The PDK used here is ASAP7 with modified .lib files: the timing, capacitance and power values were changed, while the .lef, .gds and wire RC files are unchanged. All results below are for the modified .lib, and differ from what the original PDK gives.

===== config.mk =====
export PLATFORM = asap7
export DESIGN_NAME = alu_program_sequencer
export DESIGN_NICKNAME = d
export VERILOG_FILES = /design/src/rtl/alu_program_sequencer_pkg.sv /design/src/rtl/alu_seq_decoder.sv /design/src/rtl/alu_program_sequencer.sv
export SDC_FILE = /design/constraint.sdc
export NUM_CORES = 1
export LEC_CHECK = 0
export BC_NLDM_LIB_FILES = /design/modified/asap7sc7p5t_AO_RVT_FF_nldm_211120.lib /design/modified/asap7sc7p5t_INVBUF_RVT_FF_nldm_220122.lib /design/modified/asap7sc7p5t_OA_RVT_FF_nldm_211120.lib /design/modified/asap7sc7p5t_SIMPLE_RVT_FF_nldm_211120.lib /design/modified/asap7sc7p5t_SEQ_RVT_FF_nldm_220123.lib
export BUFFER_PORTS_ARGS = -buffer_cell BUFx4_ASAP7_75t_R
export CORE_MARGIN = 0.5
export CORE_UTILIZATION = 44
export CORNER = BC
export DETAILED_ROUTE_END_ITERATION = 16
export GPL_ROUTABILITY_DRIVEN = 0
export PLACE_DENSITY = 0.7
export SLEW_MARGIN = 20
export SYNTH_ARGS = -nofsm -noshare
export SYNTH_HDL_FRONTEND = slang
export SYNTH_SLANG_ARGS = --single-unit

===== constraint.sdc =====
# times in ps, capacitances in fF
create_clock -name clk -period 413 [get_ports clk]
set_input_delay 0 -clock clk [delete_from_list [all_inputs] [get_ports clk]]
set_output_delay 0 -clock clk [all_outputs]
set_load 3 [all_outputs]

===== src/rtl/alu_program_sequencer_pkg.sv =====
`default_nettype none
// ============================================================================
// Module   : alu_program_sequencer_pkg
// Purpose  : Shared opcodes, flag indices and FSM encoding for the sequencer.
// Revision : 1.0
// ============================================================================
package alu_program_sequencer_pkg;

    localparam logic [3:0] OPC_LOADI = 4'h0;
    localparam logic [3:0] OPC_ALU   = 4'h1;  // must track the datapath's ALU decode
    localparam logic [3:0] OPC_JMP   = 4'h2;
    localparam logic [3:0] OPC_BRF   = 4'h3;
    localparam logic [3:0] OPC_HALT  = 4'hF;

    localparam int FLAG_Z = 0;
    localparam int FLAG_C = 1;
    localparam int FLAG_N = 2;
    localparam int FLAG_V = 3;

    localparam logic [15:0] IDLE_OP_DEFAULT = 16'hE000;

    localparam logic [1:0] NPC_INC    = 2'd0;
    localparam logic [1:0] NPC_TARGET = 2'd1;
    localparam logic [1:0] NPC_HOLD   = 2'd2;

    typedef enum logic [2:0] {
        ST_IDLE   = 3'd0,
        ST_FETCH  = 3'd1,
        ST_DECODE = 3'd2,
        ST_WAIT   = 3'd3,
        ST_HALT   = 3'd4
    } state_t;

endpackage
`default_nettype wire


===== src/rtl/alu_seq_decoder.sv =====
`default_nettype none
// ============================================================================
// Module   : alu_seq_decoder
// Purpose  : Combinational decode of an instruction word plus ALU flags.
// Revision : 1.0
// ============================================================================
module alu_seq_decoder
    import alu_program_sequencer_pkg::*;
#(
    parameter int ADDR_W = 8
) (
    input  logic [31:0]       instr,
    input  logic [3:0]        flags,
    output logic              issue,
    output logic              is_alu,
    output logic              is_halt,
    output logic [1:0]        next_pc_sel,
    output logic [ADDR_W-1:0] target
);

    logic [3:0] w_class;
    logic [3:0] w_mask;
    logic       w_unused_fields;

    assign w_class         = instr[31:28];
    assign w_mask          = instr[19:16];
    assign target          = instr[ADDR_W-1:0];
    assign w_unused_fields = ^instr[27:20];

    if (ADDR_W < 16) begin : g_unused_operand
        logic w_unused_operand;
        assign w_unused_operand = ^instr[15:ADDR_W];
    end

    always_comb begin
        issue       = 1'b0;
        is_alu      = 1'b0;
        is_halt     = 1'b0;
        next_pc_sel = NPC_INC;
        case (w_class)
            OPC_LOADI: issue = 1'b1;
            OPC_ALU: begin
                issue  = 1'b1;
                is_alu = 1'b1;
            end
            OPC_JMP: next_pc_sel = NPC_TARGET;
            OPC_BRF: next_pc_sel = ((flags & w_mask) != 4'h0) ? NPC_TARGET : NPC_INC;
            OPC_HALT: begin
                is_halt     = 1'b1;
                next_pc_sel = NPC_HOLD;
            end
            default: next_pc_sel = NPC_INC;  // unknown classes behave as NOP
        endcase
    end

endmodule
`default_nettype wire


===== src/rtl/alu_program_sequencer.sv =====
`default_nettype none
// ============================================================================
// Module   : alu_program_sequencer
// Purpose  : Fetches instructions and issues them to the ALU datapath.
// Revision : 1.0
// ============================================================================
module alu_program_sequencer
    import alu_program_sequencer_pkg::*;
#(
    parameter int          ADDR_W      = 8,
    parameter int          ALU_LATENCY = 1,
    parameter logic [15:0] IDLE_OP     = IDLE_OP_DEFAULT
) (
    input  logic              clk,
    input  logic              reset,
    input  logic              start,
    input  logic [ADDR_W-1:0] start_pc,
    input  logic              stop,
    output logic              busy,
    output logic              done,
    output logic              imem_en,
    output logic [ADDR_W-1:0] imem_addr,
    input  logic [31:0]       imem_data,
    output logic [15:0]       operator,
    output logic [15:0]       operand,
    input  logic [3:0]        alu_flags,
    output logic [ADDR_W-1:0] pc,
    output logic [15:0]       retired
);

    localparam logic [3:0] c_wait_init = 4'(ALU_LATENCY);

    state_t            r_state;
    logic [3:0]        r_wait_cnt;
    logic              w_issue;
    logic              w_is_alu;
    logic              w_is_halt;
    logic [1:0]        w_npc_sel;
    logic [ADDR_W-1:0] w_target;
    logic [ADDR_W-1:0] w_next_pc;

    alu_seq_decoder #(
        .ADDR_W(ADDR_W)
    ) u_decoder (
        .instr      (imem_data),
        .flags      (alu_flags),
        .issue      (w_issue),
        .is_alu     (w_is_alu),
        .is_halt    (w_is_halt),
        .next_pc_sel(w_npc_sel),
        .target     (w_target)
    );

    always_comb begin
        case (w_npc_sel)
            NPC_TARGET: w_next_pc = w_target;
            NPC_HOLD:   w_next_pc = pc;
            default:    w_next_pc = pc + ADDR_W'(1);
        endcase
    end

    always_ff @(posedge clk) begin
        if (reset) begin
            r_state    <= ST_IDLE;
            r_wait_cnt <= 4'h0;
            pc         <= '0;
            retired    <= 16'h0;
            busy       <= 1'b0;
            done       <= 1'b0;
            imem_en    <= 1'b0;
            imem_addr  <= '0;
            operator   <= IDLE_OP;
            operand    <= 16'h0;
        end else begin
            done     <= 1'b0;
            imem_en  <= 1'b0;
            operator <= IDLE_OP;
            operand  <= 16'h0;
            // An issue decoded this cycle goes out even if stop aborts the run.
            if (r_state == ST_DECODE && w_issue) begin
                operator <= imem_data[31:16];
                operand  <= imem_data[15:0];
            end
            if (stop && r_state != ST_IDLE) begin
                r_state <= ST_IDLE;
                busy    <= 1'b0;
            end else begin
                case (r_state)
                    ST_IDLE: begin
                        if (start && !stop) begin
                            pc        <= start_pc;
                            retired   <= 16'h0;
                            busy      <= 1'b1;
                            imem_en   <= 1'b1;
                            imem_addr <= start_pc;
                            r_state   <= ST_FETCH;
                        end
                    end
                    ST_FETCH: r_state <= ST_DECODE;
                    ST_DECODE: begin
                        pc <= w_next_pc;
                        if (!w_is_halt) begin
                            retired <= retired + 16'h1;
                        end
                        if (w_is_halt) begin
                            done    <= 1'b1;
                            r_state <= ST_HALT;
                        end else if (w_is_alu) begin
                            r_wait_cnt <= c_wait_init;
                            r_state    <= ST_WAIT;
                        end else begin
                            imem_en   <= 1'b1;
                            imem_addr <= w_next_pc;
                            r_state   <= ST_FETCH;
                        end
                    end
                    ST_WAIT: begin
                        if (r_wait_cnt <= 4'h1) begin
                            imem_en   <= 1'b1;
                            imem_addr <= pc;
                            r_state   <= ST_FETCH;
                        end else begin
                            r_wait_cnt <= r_wait_cnt - 4'h1;
                        end
                    end
                    ST_HALT: begin
                        busy    <= 1'b0;
                        r_state <= ST_IDLE;
                    end
                    default: r_state <= ST_IDLE;
                endcase
            end
        end
    end

endmodule
`default_nettype wire


===== asap7_excerpts/config.mk =====
# Excerpt of asap7/config.mk
# A value set with ?= is a default, which the design's own settings replace.
export DONT_USE_CELLS          = *x1p*_ASAP7* *xp*_ASAP7*
export DONT_USE_CELLS          += SDF* ICG*
export PLACE_DENSITY ?= 0.60
export MIN_ROUTING_LAYER       ?= M2
export MIN_CLK_ROUTING_LAYER   ?= M4
export MAX_ROUTING_LAYER       ?= M7

===== asap7_excerpts/tech.lef =====
# Excerpt of asap7/lef/asap7_tech_1x_201209.lef
LAYER M1
  TYPE ROUTING ;
  DIRECTION VERTICAL ;
  PITCH 0.036 ;
  WIDTH 0.018 ;
END M1
LAYER M2
  TYPE ROUTING ;
  DIRECTION HORIZONTAL ;
  WIDTH 0.018 ;
  PITCH 0.045 0.036 ;
END M2
LAYER M3
  TYPE ROUTING ;
  DIRECTION VERTICAL ;
  PITCH 0.036 ;
  WIDTH 0.018 ;
END M3
LAYER M4
  TYPE ROUTING ;
  DIRECTION HORIZONTAL ;
  PITCH 0.048 ;
  WIDTH 0.024 ;
END M4
LAYER M5
  TYPE ROUTING ;
  DIRECTION VERTICAL ;
  PITCH 0.048 ;
  WIDTH 0.024 ;
END M5
LAYER M6
  TYPE ROUTING ;
  DIRECTION HORIZONTAL ;
  PITCH 0.064 ;
  WIDTH 0.032 ;
END M6
LAYER M7
  TYPE ROUTING ;
  DIRECTION VERTICAL ;
  PITCH 0.064 ;
  WIDTH 0.032 ;
  TYPE ROUTING ;
  DIRECTION VERTICAL ;
END M7
# Excerpt of asap7/lef/asap7sc7p5t_28_R_1x_220121a.lef
SITE asap7sc7p5t
  CLASS CORE ;
  SIZE 0.054 BY 0.270 ;
END asap7sc7p5t

===== asap7_excerpts/setRC.tcl =====
# Excerpt of asap7/setRC.tcl
# kohm/um and fF/um, for estimates until the routed wires are extracted.
set_layer_rc -layer M2 -resistance 4.62311E-02 -capacitance 1.84542E-01
set_layer_rc -layer M3 -resistance 3.63251E-02 -capacitance 1.53955E-01
set_layer_rc -layer M4 -resistance 2.03083E-02 -capacitance 1.89434E-01
set_layer_rc -layer M5 -resistance 1.93005E-02 -capacitance 1.71593E-01
set_layer_rc -layer M6 -resistance 1.18619E-02 -capacitance 1.76146E-01
set_layer_rc -layer M7 -resistance 1.25311E-02 -capacitance 1.47030E-01
set_wire_rc -signal -resistance 3.23151E-02 -capacitance 1.73323E-01
set_wire_rc -clock -resistance 5.13971E-02 -capacitance 1.44549E-01

===== asap7_excerpts/modified/cells.lib =====
/* modified .lib: these are not the original PDK's values */
/* Excerpt of the modified library that the flow read. It holds, for a selection of cell families,
   the type with the most instances after synthesis of the first run. Some cells of the worst setup
   path after layout of the first run are included. Some of that path's arcs have their delay table,
   with only the index points near the path's slews and loads. The other tables are samples, cut to
   their first index points. Units and nominal conditions, the same in each file, are given once.
   Everything else is left out. */
/* /design/modified/asap7sc7p5t_AO_RVT_FF_nldm_211120.lib (modified) */
library (asap7sc7p5t_AO_RVT_FF_nldm_211120) {
  delay_model : table_lookup;
  capacitive_load_unit (1,ff);
  leakage_power_unit : "1pW";
  time_unit : "1ps";
  voltage_unit : "1V";
  nom_voltage : 0.77;
  lu_table_template (delay_template_7x7_x1) {
    variable_1 : input_net_transition;
    variable_2 : total_output_net_capacitance;
  }
  cell (AO21x1_ASAP7_75t_R) {
    area : 0.08748;
    leakage_power () {
      value : 132.864;
    }
    pin (Y) {
      direction : output;
      function : "(A1 * A2) + (B)";
      max_capacitance : 46.08;
      timing () {
        related_pin : "A1";
        timing_sense : positive_unate;
        timing_type : combinational;
        cell_rise (delay_template_7x7_x1) {
          index_1 ("5, 10, 20");
          index_2 ("0.72, 1.44, 2.88");
          values ( \
            "11.6902, 13.8468, 17.7096", \
            "12.5226, 14.6827, 18.5404", \
            "13.9008, 16.1004, 19.9991" \
          );
        }
      }
    }
    pin (A1) {
      direction : input;
      capacitance : 0.613808;
      rise_capacitance : 0.613808;
      fall_capacitance : 0.605481;
    }
    pin (A2) {
      direction : input;
      capacitance : 0.627831;
      rise_capacitance : 0.627831;
      fall_capacitance : 0.627661;
    }
    pin (B) {
      direction : input;
      capacitance : 0.628118;
      rise_capacitance : 0.62055;
      fall_capacitance : 0.628118;
    }
  }
}
/* /design/modified/asap7sc7p5t_INVBUF_RVT_FF_nldm_220122.lib (modified) */
library (asap7sc7p5t_INVBUF_RVT_FF_nldm_211120) {
  lu_table_template (delay_template_7x7_x1) {
    variable_1 : input_net_transition;
    variable_2 : total_output_net_capacitance;
  }
  power_lut_template (power_template_7x7_x1) {
    variable_1 : input_transition_time;
    variable_2 : total_output_net_capacitance;
  }
  cell (BUFx2_ASAP7_75t_R) {
    area : 0.0729;
    leakage_power () {
      value : 145.254;
    }
    pin (Y) {
      direction : output;
      function : "A";
      max_capacitance : 92.16;
      timing () {
        related_pin : "A";
        timing_sense : positive_unate;
        timing_type : combinational;
        cell_rise (delay_template_7x7_x1) {
          index_1 ("10, 20");
          index_2 ("1.44, 2.88");
          values ( \
            "11.7875, 13.6792", \
            "14.0283, 15.9082" \
          );
        }
      }
    }
    pin (A) {
      direction : input;
      capacitance : 0.507797;
      rise_capacitance : 0.507797;
      fall_capacitance : 0.507501;
    }
  }
  cell (INVx1_ASAP7_75t_R) {
    area : 0.04374;
    leakage_power () {
      value : 45.0104;
    }
    pin (Y) {
      direction : output;
      function : "!A";
      max_capacitance : 46.08;
      timing () {
        related_pin : "A";
        timing_sense : negative_unate;
        timing_type : combinational;
        cell_rise (delay_template_7x7_x1) {
          index_1 ("5, 10, 20");
          index_2 ("0.72, 1.44");
          values ( \
            "6.17767, 8.52665", \
            "7.93568, 10.5269", \
            "10.4236, 13.8655" \
          );
        }
      }
      internal_power () {
        related_pin : "A";
        rise_power (power_template_7x7_x1) {
          index_1 ("5, 10, 20");
          index_2 ("0.72, 1.44");
          values ( \
            "0.226365, 0.233135", \
            "0.217951, 0.222025", \
            "0.22089, 0.222482" \
          );
        }
      }
    }
    pin (A) {
      direction : input;
      capacitance : 0.608507;
      rise_capacitance : 0.608473;
      fall_capacitance : 0.608507;
    }
  }
}
/* /design/modified/asap7sc7p5t_OA_RVT_FF_nldm_211120.lib (modified) */
library (asap7sc7p5t_OA_RVT_FF_nldm_211120) {
  lu_table_template (delay_template_7x7_x1) {
    variable_1 : input_net_transition;
    variable_2 : total_output_net_capacitance;
  }
  cell (OA211x2_ASAP7_75t_R) {
    area : 0.11664;
    leakage_power () {
      value : 196.667;
    }
    pin (Y) {
      direction : output;
      function : "(A1 * B * C) + (A2 * B * C)";
      max_capacitance : 92.16;
      timing () {
        related_pin : "A1";
        timing_sense : positive_unate;
        timing_type : combinational;
        cell_rise (delay_template_7x7_x1) {
          index_1 ("5, 10, 20");
          index_2 ("1.44, 2.88, 5.76");
          values ( \
            "26.3282, 30.2512, 36.7303", \
            "28.259, 32.0518, 38.5621", \
            "31.9765, 35.8613, 42.3471" \
          );
        }
      }
    }
    pin (A1) {
      direction : input;
      capacitance : 0.487049;
      rise_capacitance : 0.482975;
      fall_capacitance : 0.487049;
    }
    pin (A2) {
      direction : input;
      capacitance : 0.513377;
      rise_capacitance : 0.51306;
      fall_capacitance : 0.513377;
    }
    pin (B) {
      direction : input;
      capacitance : 0.393315;
      rise_capacitance : 0.393315;
      fall_capacitance : 0.387262;
    }
    pin (C) {
      direction : input;
      capacitance : 0.402535;
      rise_capacitance : 0.402535;
      fall_capacitance : 0.395228;
    }
  }
}
/* /design/modified/asap7sc7p5t_SIMPLE_RVT_FF_nldm_211120.lib (modified) */
library (asap7sc7p5t_SIMPLE_RVT_FF_nldm_250407) {
  lu_table_template (delay_template_7x7) {
    variable_1 : input_net_transition;
    variable_2 : total_output_net_capacitance;
  }
  power_lut_template (power_template_7x7) {
    variable_1 : input_transition_time;
    variable_2 : total_output_net_capacitance;
  }
  cell (AND2x2_ASAP7_75t_R) {
    area : 0.08748;
    cell_leakage_power : 127.945;
    leakage_power () {
      value : 127.945;
    }
    pin (Y) {
      direction : output;
      function : "(A * B)";
      max_capacitance : 92.16;
      timing () {
        related_pin : "B";
        timing_sense : positive_unate;
        timing_type : combinational;
        cell_rise (delay_template_7x7) {
          index_1 ("80, 160");
          index_2 ("1.44, 2.88, 5.76");
          values ( \
            "31.6087, 34.6724, 39.9065", \
            "38.0759, 41.3975, 46.766" \
          );
        }
      }
      internal_power () {
        related_pin : "B";
        rise_power (power_template_7x7) {
          index_1 ("5, 10, 20");
          index_2 ("1.44, 2.88, 5.76");
          values ( \
            "0.744941, 0.769818, 0.793762", \
            "0.733677, 0.755421, 0.781788", \
            "0.719501, 0.732951, 0.761193" \
          );
        }
      }
    }
    pin (A) {
      direction : input;
      capacitance : 0.401524;
      rise_capacitance : 0.401524;
      fall_capacitance : 0.393508;
    }
    pin (B) {
      direction : input;
      capacitance : 0.409678;
      rise_capacitance : 0.409059;
      fall_capacitance : 0.409678;
    }
  }
  cell (AND3x1_ASAP7_75t_R) {
    area : 0.08748;
    pin (Y) {
      direction : output;
      function : "(A * B * C)";
      max_capacitance : 46.08;
      timing () {
        related_pin : "A";
        timing_sense : positive_unate;
        timing_type : combinational;
        cell_rise (delay_template_7x7) {
          index_1 ("80, 160");
          index_2 ("2.88, 5.76, 11.52, 23.04");
          values ( \
            "41.626, 51.2296, 69.5123, 105.379", \
            "49.9131, 59.5027, 77.6309, 113.598" \
          );
        }
      }
    }
    pin (A) {
      direction : input;
      capacitance : 0.463859;
      rise_capacitance : 0.46322;
      fall_capacitance : 0.463859;
    }
    pin (B) {
      direction : input;
      capacitance : 0.434837;
      rise_capacitance : 0.434837;
      fall_capacitance : 0.426906;
    }
    pin (C) {
      direction : input;
      capacitance : 0.458246;
      rise_capacitance : 0.458246;
      fall_capacitance : 0.449769;
    }
  }
  cell (AND4x1_ASAP7_75t_R) {
    area : 0.10206;
    pin (Y) {
      direction : output;
      function : "(A * B * C * D)";
      max_capacitance : 46.08;
      timing () {
        related_pin : "C";
        timing_sense : positive_unate;
        timing_type : combinational;
        cell_rise (delay_template_7x7) {
          index_1 ("80, 160");
          index_2 ("11.52, 23.04");
          values ( \
            "72.6269, 108.602", \
            "79.3572, 115.458" \
          );
        }
      }
    }
    pin (A) {
      direction : input;
      capacitance : 0.466889;
      rise_capacitance : 0.466035;
      fall_capacitance : 0.466889;
    }
    pin (B) {
      direction : input;
      capacitance : 0.43584;
      rise_capacitance : 0.43584;
      fall_capacitance : 0.428354;
    }
    pin (C) {
      direction : input;
      capacitance : 0.434599;
      rise_capacitance : 0.434599;
      fall_capacitance : 0.426449;
    }
    pin (D) {
      direction : input;
      capacitance : 0.44734;
      rise_capacitance : 0.44734;
      fall_capacitance : 0.438672;
    }
  }
  cell (NAND2x1_ASAP7_75t_R) {
    area : 0.08748;
    cell_leakage_power : 129.25;
    leakage_power () {
      value : 129.25;
    }
    pin (Y) {
      direction : output;
      function : "(!A) + (!B)";
      max_capacitance : 46.08;
      timing () {
        related_pin : "A";
        timing_sense : negative_unate;
        timing_type : combinational;
        cell_rise (delay_template_7x7) {
          index_1 ("5, 10");
          index_2 ("0.72, 1.44");
          values ( \
            "6.97945, 8.78148", \
            "8.45458, 10.2674" \
          );
        }
      }
    }
    pin (A) {
      direction : input;
      capacitance : 1.15451;
      rise_capacitance : 1.15451;
      fall_capacitance : 1.11848;
    }
    pin (B) {
      direction : input;
      capacitance : 1.15619;
      rise_capacitance : 1.15447;
      fall_capacitance : 1.15619;
    }
  }
  cell (NOR2x1_ASAP7_75t_R) {
    area : 0.08748;
    cell_leakage_power : 40.3682;
    leakage_power () {
      value : 40.3682;
    }
    pin (Y) {
      direction : output;
      function : "(!A * !B)";
      max_capacitance : 46.08;
      timing () {
        related_pin : "A";
        timing_sense : negative_unate;
        timing_type : combinational;
        cell_rise (delay_template_7x7) {
          index_1 ("5, 10");
          index_2 ("0.72, 1.44, 2.88");
          values ( \
            "10.228, 13.0756, 18.6453", \
            "12.0652, 15.0037, 20.6012" \
          );
        }
      }
    }
    pin (A) {
      direction : input;
      capacitance : 1.08944;
      rise_capacitance : 1.05275;
      fall_capacitance : 1.08944;
    }
    pin (B) {
      direction : input;
      capacitance : 1.10419;
      rise_capacitance : 1.10419;
      fall_capacitance : 1.10223;
    }
  }
  cell (OR3x1_ASAP7_75t_R) {
    area : 0.08748;
    cell_leakage_power : 85.9119;
    leakage_power () {
      value : 85.9119;
    }
    pin (Y) {
      direction : output;
      function : "(A) + (B) + (C)";
      max_capacitance : 46.08;
      timing () {
        related_pin : "A";
        timing_sense : positive_unate;
        timing_type : combinational;
        cell_rise (delay_template_7x7) {
          index_1 ("5, 10, 20");
          index_2 ("0.72, 1.44");
          values ( \
            "10.385, 12.5487", \
            "11.8479, 14.0144", \
            "13.8461, 16.0439" \
          );
        }
      }
    }
    pin (A) {
      direction : input;
      capacitance : 0.647158;
      rise_capacitance : 0.647158;
      fall_capacitance : 0.645942;
    }
    pin (B) {
      direction : input;
      capacitance : 0.607055;
      rise_capacitance : 0.595445;
      fall_capacitance : 0.607055;
    }
    pin (C) {
      direction : input;
      capacitance : 0.639805;
      rise_capacitance : 0.626831;
      fall_capacitance : 0.639805;
    }
  }
  cell (XNOR2x2_ASAP7_75t_R) {
    area : 0.16038;
    cell_leakage_power : 233.091;
    leakage_power () {
      value : 233.091;
    }
    pin (Y) {
      direction : output;
      function : "(A * B) + (!A * !B)";
      max_capacitance : 92.16;
      timing () {
        related_pin : "A";
        timing_sense : non_unate;
        timing_type : combinational;
        cell_rise (delay_template_7x7) {
          index_1 ("5, 10");
          index_2 ("1.44, 2.88, 5.76");
          values ( \
            "28.6147, 31.7437, 37.3614", \
            "30.2092, 33.3456, 38.9577" \
          );
        }
      }
    }
    pin (A) {
      direction : input;
      capacitance : 0.995661;
      rise_capacitance : 0.989764;
      fall_capacitance : 0.995661;
    }
    pin (B) {
      direction : input;
      capacitance : 0.933193;
      rise_capacitance : 0.933193;
      fall_capacitance : 0.84476;
    }
  }
}
/* /design/modified/asap7sc7p5t_SEQ_RVT_FF_nldm_220123.lib (modified) */
library (asap7sc7p5t_SEQ_RVT_FF_nldm_220123) {
  lu_table_template (delay_template_7x7) {
    variable_1 : input_net_transition;
    variable_2 : total_output_net_capacitance;
  }
  power_lut_template (passive_power_template_7x1) {
    variable_1 : input_transition_time;
  }
  cell (DFFHQNx1_ASAP7_75t_R) {
    area : 0.2916;
    leakage_power () {
      value : 263.721;
    }
    pin (QN) {
      direction : output;
      function : "IQN";
      max_capacitance : 46.08;
      timing () {
        related_pin : "CLK";
        timing_sense : non_unate;
        timing_type : rising_edge;
        cell_rise (delay_template_7x7) {
          index_1 ("5, 10, 20");
          index_2 ("11.52, 23.04");
          values ( \
            "80.4533, 116.637", \
            "82.325, 118.495", \
            "85.3775, 121.558" \
          );
        }
      }
    }
    pin (CLK) {
      direction : input;
      capacitance : 0.428048;
      rise_capacitance : 0.424308;
      fall_capacitance : 0.428048;
      internal_power () {
        when : "(!D * !QN)";
        fall_power (passive_power_template_7x1) {
          index_1 ("5, 10");
          values ( \
            "0.569352, 0.564756" \
          );
        }
      }
    }
    pin (D) {
      direction : input;
      capacitance : 0.509507;
      rise_capacitance : 0.509507;
      fall_capacitance : 0.50779;
    }
    ff (IQN,IQNN) {
      clocked_on : "CLK";
      next_state : "!D";
    }
  }
}

(results with the modified .lib)
# Use of the excerpt's cells after synthesis of the first run
[synth_cells_by_type]
columns = ["cell_type", "n", "area_um2"]
rows = [
  ["INVx1", 84, 3.674],
  ["DFFHQNx1", 74, 21.578],
  ["AND2x2", 41, 3.587],
  ["AO21x1", 32, 2.799],
  ["AND3x1", 23, 2.012],
  ["OR3x1", 21, 1.837],
  ["BUFx2", 20, 1.458],
  ["NAND2x1", 17, 1.487],
  ["OA211x2", 14, 1.633],
  ["AND4x1", 7, 0.714],
  ["XNOR2x2", 4, 0.642],
  ["NOR2x1", 4, 0.350],
  ["types not in the excerpt (25)", 83, 10.235],
  ["total", 424, 52.007],
]

# Slew, load and delay along the final worst setup path of the first run
# With extracted wires. A load is pins plus wire; the timer also models wire resistance, so a delay can differ from the table's value at that load.
[layout_path_start]
path_kind = "register -> register"
launch_clock_arrival_ps = 36.9
[layout_path_arcs]
columns = ["cell_type", "pins", "edges", "wire_delay_in_ps", "in_slew_ps", "fanout", "load_cap_fF", "arc_delay_ps", "t_out_ps"]
rows = [
  ["DFFHQNx1", "CLK to QN", "rise to rise", 0.0, 13.1, 13, 12.36, 85.0, 121.9],
  ["AND3x1", "A to Y", "rise to rise", 2.0, 98.0, 16, 11.33, 69.2, 193.0],
  ["AND4x1", "C to Y", "rise to rise", 2.4, 89.2, 32, 17.80, 91.2, 286.6],
  ["AND2x2", "B to Y", "rise to rise", 4.0, 137.6, 1, 0.82, 34.9, 325.5],
  ["BUFx2", "A to Y", "rise to rise", 0.1, 11.8, 1, 0.61, 11.1, 336.7],
]
[layout_capture]
arrival_ps = 336.7
t_required_ps = 441.9
slack_ps = 105.2

(results with the modified .lib)
==> results.md, run 1 <==
* Status: finished, final reports clean
* Mapped Area at 52.0 sq um
* Cts repair resizes at 0
* Total power at 681 uW
* CTS root buf: BUFx4
* Syn Nets at 472
* Tcrit/Tclk final at 74.5%
* CTS tree: built
* Flops & latches, synth at 74
* Initial DRC Count at 153
* Mean Syn Cell Area at 0.123 sq um
* Clock-pin slew on the worst setup and hold paths at 14 ps
* Final Max Slew Viols at 0
* Setup crit end kind: register
* Initial core utilization at 44.6%
* Pre-antenna DRT Iters at 3
* WL final at 1.18 mm
* Avg WL per Cell at 1.66 um
* Minimum clock period at 308 ps
* Hold wc startpoint: start_pc[0]
* Worst-skew pair later-pin latency at 37 ps
* First-pass GRT wire length at 1.88 mm
* Worst rel slew slack at 57.0%
* Slowest stage delay, CP at 91 ps
* Diodes inserted at 0
* Worst Skew at 2.32 ps
* # setup viols final at 0
* Worst r2r dst: operator[11]
* Routed length on M2 at 423 um
* Post-DRT Antenna Nets at 0
* All-Layer GR Usage at 10.8%
* R2R Path Start: r_state[0]
* Hold Path Depth at 4
* CTS buffer count at 9
* Chip Width at 11.9 um
* Fin. Hold Viols at 0
* Startpoint types: register
* Slowest cell on crit path: AND4x1
* FFs w/ async S/R, synth at 0%
* Longest Clk Path Bufs at 2
* CP Data Arrival Time at 337 ps
* Finished Layout Cells at 711
* Pin count of the biggest net entering global routing at 33
* Crit Path Category: reg2reg
* Setup TNS at 0 ps
* Row cnt at 40
* Sink Count at 74
* Fmax at 3.25 GHz
* Top FF cell, synth: DFFHQNx1
* Nets at 674
* Area of the multi-input gates at 24.7 sq um
* CP Data Required Time at 442 ps
* Distinct cells, synth at 37
* Routed wl M3 at 598 um
* Max Cap Viol at 0
* Worst-path cell chain: AND3x1, AND4x1, AND2x2, BUFx2
* DR vias at 4339
* PwrDens at 9270 nW/um^2
* Area Overhead vs Synth at 41.2%
* Reg2reg path depth at 4
* Final HPWL DP at 829 um
* Via/cell ratio at 6.10
* R2R setup slack at 105 ps
* Register Area at 21.6 sq um
* Share of layout cells above drive strength 1 at 50.2%
* Max FO, Critical Path at 32
* IO Pins at 115
* # port buffers at 114
* Die height at 11.9 um
* Cells after DPL at 595
* Drt drc at 0
* Core Area at 117 sq um
* DR WL M4 at 95 um
* Hold Buf Count CTS at 99
* Hold crit path type: in2reg
* LEAKAGE at 78.0 nW
* Maximum vdd drop at 0.00468 V
* Full die area at 141 sq um
* Worst Hold Path EP: pc[0]
* RSZ-0062 raised after global routing: false
* Grt ovf at 0
* Ys Warns at 1
* Mapped Cells at 424
* CTS H-tree depth at 3
* Post-CTS Setup Inserts at 0
* Worst-margin pin slew at 138 ps
* Seq/Total Area, Yosys at 41.5%
* Vias in the first global route at 4191
* Layout fillers at 609
## Yosys cell counts, types with 2 or more instances
library cell / n / area, sq um
INVx1: 84 / 3.67
DFFHQNx1: 74 / 21.6
AND2x2: 41 / 3.59
AO21x1: 32 / 2.80
AND3x1: 23 / 2.01
OR3x1: 21 / 1.84
BUFx2: 20 / 1.46
NAND2x1: 17 / 1.49
OA211x2: 14 / 1.63
OR4x1: 11 / 1.12
OA21x2: 10 / 1.02
OAI21x1: 9 / 1.05
AND4x1: 7 / 0.714
AOI21x1: 7 / 0.816
OR2x2: 7 / 0.612
AOI211x1: 5 / 0.875
AO32x1: 4 / 0.467
NOR2x1: 4 / 0.350
XNOR2x2: 4 / 0.642
AND5x1: 3 / 0.350
NAND3x1: 3 / 0.481
XNOR2x1: 3 / 0.525
AND3x2: 2 / 0.204
AOI221x1: 2 / 0.408
AOI22x1: 2 / 0.292
BUFx3: 2 / 0.175
INVx2: 2 / 0.117
OR5x1: 2 / 0.233
## placed cells by master, fill, tap and decap left out, types with 2 or more instances in the layout
cell	netlist	final
AND2x2	41	41
AND3x1	23	23
AND3x2	2	2
AND4x1	7	7
AND5x1	3	3
AO21x1	32	32
AO32x1	4	4
AOI211x1	5	5
AOI21x1	7	7
AOI221x1	2	2
AOI22x1	2	2
BUFx12	0	2
BUFx2	20	100
BUFx4	0	123
BUFx8	0	2
DFFHQNx1	74	74
INVx1	84	84
INVx2	2	2
INVx3	0	3
NAND2x1	17	17
NAND3x1	3	3
NOR2x1	4	4
OA211x2	14	14
OA21x2	10	10
OAI21x1	9	9
OR2x2	7	7
OR3x1	21	21
OR4x1	11	11
OR5x1	2	2
XNOR2x1	3	3
XNOR2x2	4	4
## cells by family after synthesis
| logic type | count (synthesis) | synth area share [%] |
|---|---|---|
| xor+xnor | 7 | 2.24 |
| simple gates | 145 | 26.1 |
| flops | 74 | 41.5 |
| compound gates | 88 | 19.2 |
| buf+inv | 110 | 10.9 |
## how the worst max path moves through the flow
stage	startpoint	endpoint	depth (start not counted)
after floorplan	r_state[2]	r_wait_cnt[3]	6
after global placement	r_state[0]	imem_addr[7]	7
after detailed placement	r_state[0]	imem_addr[7]	7
after CTS	r_state[0]	operand[9]	4
after global routing	r_state[0]	operator[11]	4
final	r_state[0]	operator[11]	4
## flip-flops by register name, summed over array words and instances, names as in the netlist
name,flops
pc,8
operand,16
done,1
busy,1
retired,16
imem_en,1
r_wait_cnt,4
imem_addr,8
operator,16
r_state,3
## layer usage
metal	share of wire [%]	track usage, %
M2	36	22.6
M3	51	22.9
M4	8.0	3.32
M5	5.3	3.46
M6	0	0
M7	0	0
## layout make-up
type | count | share of cell area, %
sequential | 74 | 29.4
clock inverter | 3 | 0.298
clock buffer | 13 | 2.36
timing repair buffer | 215 | 25.9
inverter | 86 | 5.16
multi-input combinational | 240 | 33.7
tap | 80 | 3.18
## metrics by stage
| stage | utilization, % | cell area [sq um] | hold slack [ps] | setup WS [ps] |
|---|---|---|---|---|
| 6_report | 62.9 | 73.4 | 3.25 | 105 |
| 4_1_cts | 62.9 | 73.3 | 0.230 | 108 |
| 2_1_floorplan | - | 52.0 | 3.27 | 182 |
| 3_5_place_dp | 55.0 | 64.2 | 16.7 | 113 |
| 3_3_place_gp | 55.0 | 64.2 | 15.7 | 115 |
| 5_1_grt | 62.9 | 73.4 | 1.91 | 93.8 |
## worst max-delay path, delay by kind of cell, from the launching register on
kind,cells,cell delay (ps)
buffers and inverters,1,11
DFF,1,85
and+or+nand+nor,3,195
## where the power goes
part | switching, mW | total [mW] | leakage [nW] | internal (mW)
clock network | 0.0863 | 0.226 | 2.62 | 0.140
registers | 0.0153 | 0.247 | 21.0 | 0.232
logic | 0.0879 | 0.207 | 54.3 | 0.119
Power figures use the tool's default switching activity.
==> inputs of run 2 (changes only) <==
--- a/config.mk
+++ b/config.mk
@@ -12,7 +12,7 @@
 export CORNER = BC
 export DETAILED_ROUTE_END_ITERATION = 16
 export GPL_ROUTABILITY_DRIVEN = 0
-export PLACE_DENSITY = 0.7
+export PLACE_DENSITY = 0.73
 export SLEW_MARGIN = 20
 export SYNTH_ARGS = -nofsm -noshare
 export SYNTH_HDL_FRONTEND = slang
==> constraint.sdc (replaced) <==
# times in ps, capacitances in fF
create_clock -name clk -period 260 [get_ports clk]
set_input_delay 0 -clock clk [delete_from_list [all_inputs] [get_ports clk]]
set_output_delay 0 -clock clk [all_outputs]
set_load 3 [all_outputs]
(results with the modified .lib)
==> run 2 against run 1 <==
Wire length increased by 5.5%. Critical path depth increased by 2. Clock skew shrank 0.18 ps. Non-clock buffer count up 12. Flip-flop and latch count unchanged. Die area is the same. Sequential share of layout area shrank 0.41 points. Worst setup slack worse by 84 ps. Core utilization rose by 0.89 points. Clock-buffer cell count grew 2. First-iteration DRC count down 20%. Clock power increased by 62%. Highest routed layer unchanged.
==> results.md, run 2 (same netlist as run 1, synthesis figures left out) <==
* Status: finished, final reports clean (unchanged)
* Sink Count at 74 (unchanged)
* Clock-pin slew on the worst setup and hold paths at 13 ps (was 14 ps)
* Post-DRT Antenna Nets at 0 (unchanged)
* Longest Clk Path Bufs at 2 (unchanged)
* CTS root buf: BUFx4 (unchanged)
* Diodes inserted at 0 (unchanged)
* GRT M2 Usage at 22.3% (was 22.6%)
* # setup viols final at 0 (unchanged)
* Routed wl M3 at 630 um (was 598 um)
* First-pass GRT wire length at 1.95 mm (was 1.88 mm)
* Initial DRC Count at 122 (was 153)
* Finished Layout Cells at 722 (was 711)
* Pre-antenna DRT Iters at 4 (was 3)
* Busiest grt layer: M3 (unchanged)
* CP Data Arrival Time at 262 ps (was 337 ps)
* Final core utilization at 63.8% (was 62.9%)
* Worst-margin pin slew at 64.2 ps (was 138 ps)
* Fin. Hold Viols at 0 (unchanged)
* Initial core utilization at 44.6% (unchanged)
* Commonest non-fill, non-tap cell in the layout: BUFx4 (unchanged)
* Hold Path Depth at 5 (was 4)
* Setup TNS at 0 ps (unchanged)
* Hold Buf Count CTS at 99 (unchanged)
* IO Pins at 115 (unchanged)
* Row cnt at 40 (unchanged)
* RSZ-0062 raised after global routing: false (unchanged)
* Switching share of power at 27.3% (was 27.9%)
* Grt ovf at 0 (unchanged)
* Grt M3 use at 23.7% (was 22.9%)
* Fmax at 4.19 GHz (was 3.25 GHz)
* Reg2reg path depth at 6 (was 4)
* Comb power frac at 32.0% (was 30.5%)
* Core Area at 117 sq um (unchanged)
* DR WL M4 at 110 um (was 95 um)
* Routed length on M2 at 426 um (was 423 um)
* # port buffers at 114 (unchanged)
* Worst-skew pair later-pin latency at 36 ps (was 37 ps)
* Pin count of the biggest net entering global routing at 33 (unchanged)
* Max Cap Viol at 0 (unchanged)
* CTS buffer count at 9 (unchanged)
* DR vias at 4435 (was 4339)
* Cells after DPL at 608 (was 595)
* R2R setup slack at 21 ps (was 105 ps)
* CTS tree: built (unchanged)
* Setup crit end kind: register (unchanged)
* Max FO, Critical Path at 6 (was 32)
* Startpoint types: register (unchanged)
* Avg WL per Cell at 1.73 um (was 1.66 um)
* WL final at 1.25 mm (was 1.18 mm)
* WHS at 2.35 ps (was 3.25 ps)
* Tcrit/Tclk final at 91.7% (was 74.5%)
* Worst Hold Path EP: imem_addr[5] (was pc[0])
* Clk pwr share at 33.1% (was 33.2%)
* Switching pwr at 300 uW (was 190 uW)
* Top Registers: operand (16), operator (16), retired (16) (unchanged)
* Hold crit path type: in2reg (unchanged)
* Post-CTS Setup Inserts at 0 (unchanged)
* M4 Use GR at 3.52% (was 3.32%)
* Chip Width at 11.9 um (unchanged)
* Share of layout cells above drive strength 1 at 51.1% (was 50.2%)
* PwrDens at 14800 nW/um^2 (was 9270 nW/um^2)
* Most frequent cells in the layout: BUFx4 (123), BUFx2 (102), INVx1 (84), DFFHQNx1 (74), AND2x2 (41) (was BUFx4 (123), BUFx2 (100), INVx1 (84), DFFHQNx1 (74), AND2x2 (41))
* Internal at 801 uW (was 491 uW)
* Worst r2r dst: imem_addr[7] (was operator[11])
* Final HPWL DP at 847 um (was 829 um)
* Nets at 686 (was 674)
* Worst Skew at 2.14 ps (was 2.32 ps)
* Final Max Slew Viols at 0 (unchanged)
* CP Data Required Time at 284 ps (was 442 ps)
* Maximum vdd drop at 0.00651 V (was 0.00468 V)
* CTS H-tree depth at 3 (unchanged)
* Flop pwr share at 34.9% (was 36.3%)
* Full die area at 141 sq um (unchanged)
* LEAKAGE at 80.4 nW (was 78.0 nW)
* Drt drc at 0 (unchanged)
* Crit Path Category: reg2reg (unchanged)
* All-Layer GR Usage at 11.1% (was 10.8%)
* Minimum clock period at 239 ps (was 308 ps)
* Via/cell ratio at 6.14 (was 6.10)
* Die height at 11.9 um (unchanged)
* Worst rel slew slack at 79.9% (was 57.0%)
* Hold wc startpoint: start_pc[5] (was start_pc[0])
* R2R Path Start: r_wait_cnt[2] (was r_state[0])
* Cts repair resizes at 0 (unchanged)
* Vias in the first global route at 4396 (was 4191)
* Area Overhead vs Synth at 43.1% (was 41.2%)
run 2: cell types whose count changed in the layout (fill, tap and decap cells not counted):
cell / delta
BUFx16f: +1
BUFx2: +2
BUFx3: +13
BUFx8: -2
INVx3: -3
run 2: per-layer routing:
| metal | vias up | part of all wire [%] |
|---|---|---|
| M2 | 2242 | 34 |
| M7 | - | 0 |
| M5 | 0 | 6.2 |
| M4 | 97 | 8.8 |
| M3 | 278 | 51 |
| M1 | 1818 | - |
| M6 | 0 | 0 |
run 2: layout make-up:
| class | count | area [sq um] |
|---|---|---|
| clock buffer | 15 | 1.92 |
| multi-input combinational | 240 | 24.7 |
| fill | 557 | 42.2 |
| sequential | 74 | 21.6 |
| tap | 80 | 2.33 |
| inverter | 86 | 3.79 |
| timing repair buffer | 227 | 20.1 |
run 2: power groups by stage:
| stage | Combinational, mW | Sequential [mW] | Clock, mW |
|---|---|---|---|
| 2_1_floorplan | 0.222 | 0.392 | 0 |
| 3_3_place_gp | 0.320 | 0.395 | 0 |
| 3_5_place_dp | 0.321 | 0.394 | 0 |
| 4_1_cts | 0.350 | 0.384 | 0.365 |
| 5_1_grt | 0.364 | 0.385 | 0.378 |
| 6_report | 0.353 | 0.384 | 0.365 |
run 2: worst max-delay path by stage:
stage	startpoint	endpoint	slack (ps)
after detailed placement	r_wait_cnt[2]	imem_addr[7]	24
after global placement	r_wait_cnt[2]	imem_addr[7]	27
final	r_wait_cnt[2]	imem_addr[7]	21
after global routing	r_wait_cnt[2]	imem_addr[7]	17
after CTS	r_wait_cnt[2]	imem_addr[7]	23
after floorplan	r_state[2]	r_wait_cnt[3]	29
run 2: per-stage QoR:
step	total power [mW]	instance area (sq um)	worst slack, ps
after floorplan	0.614	52.0	29.0
after global placement	0.714	65.3	27.3
after detailed placement	0.716	65.3	23.5
after CTS	1.10	74.4	22.9
after global routing	1.13	74.4	16.9
final	1.10	74.4	21.5
run 2: critical path, cell delays in order (launching register included):
cell	delay (ps)
DFFHQNx1	49
AND3x2	26
OR4x1	28
OA211x2	49
AND2x2	26
OA211x2	36
AOI221x1	11
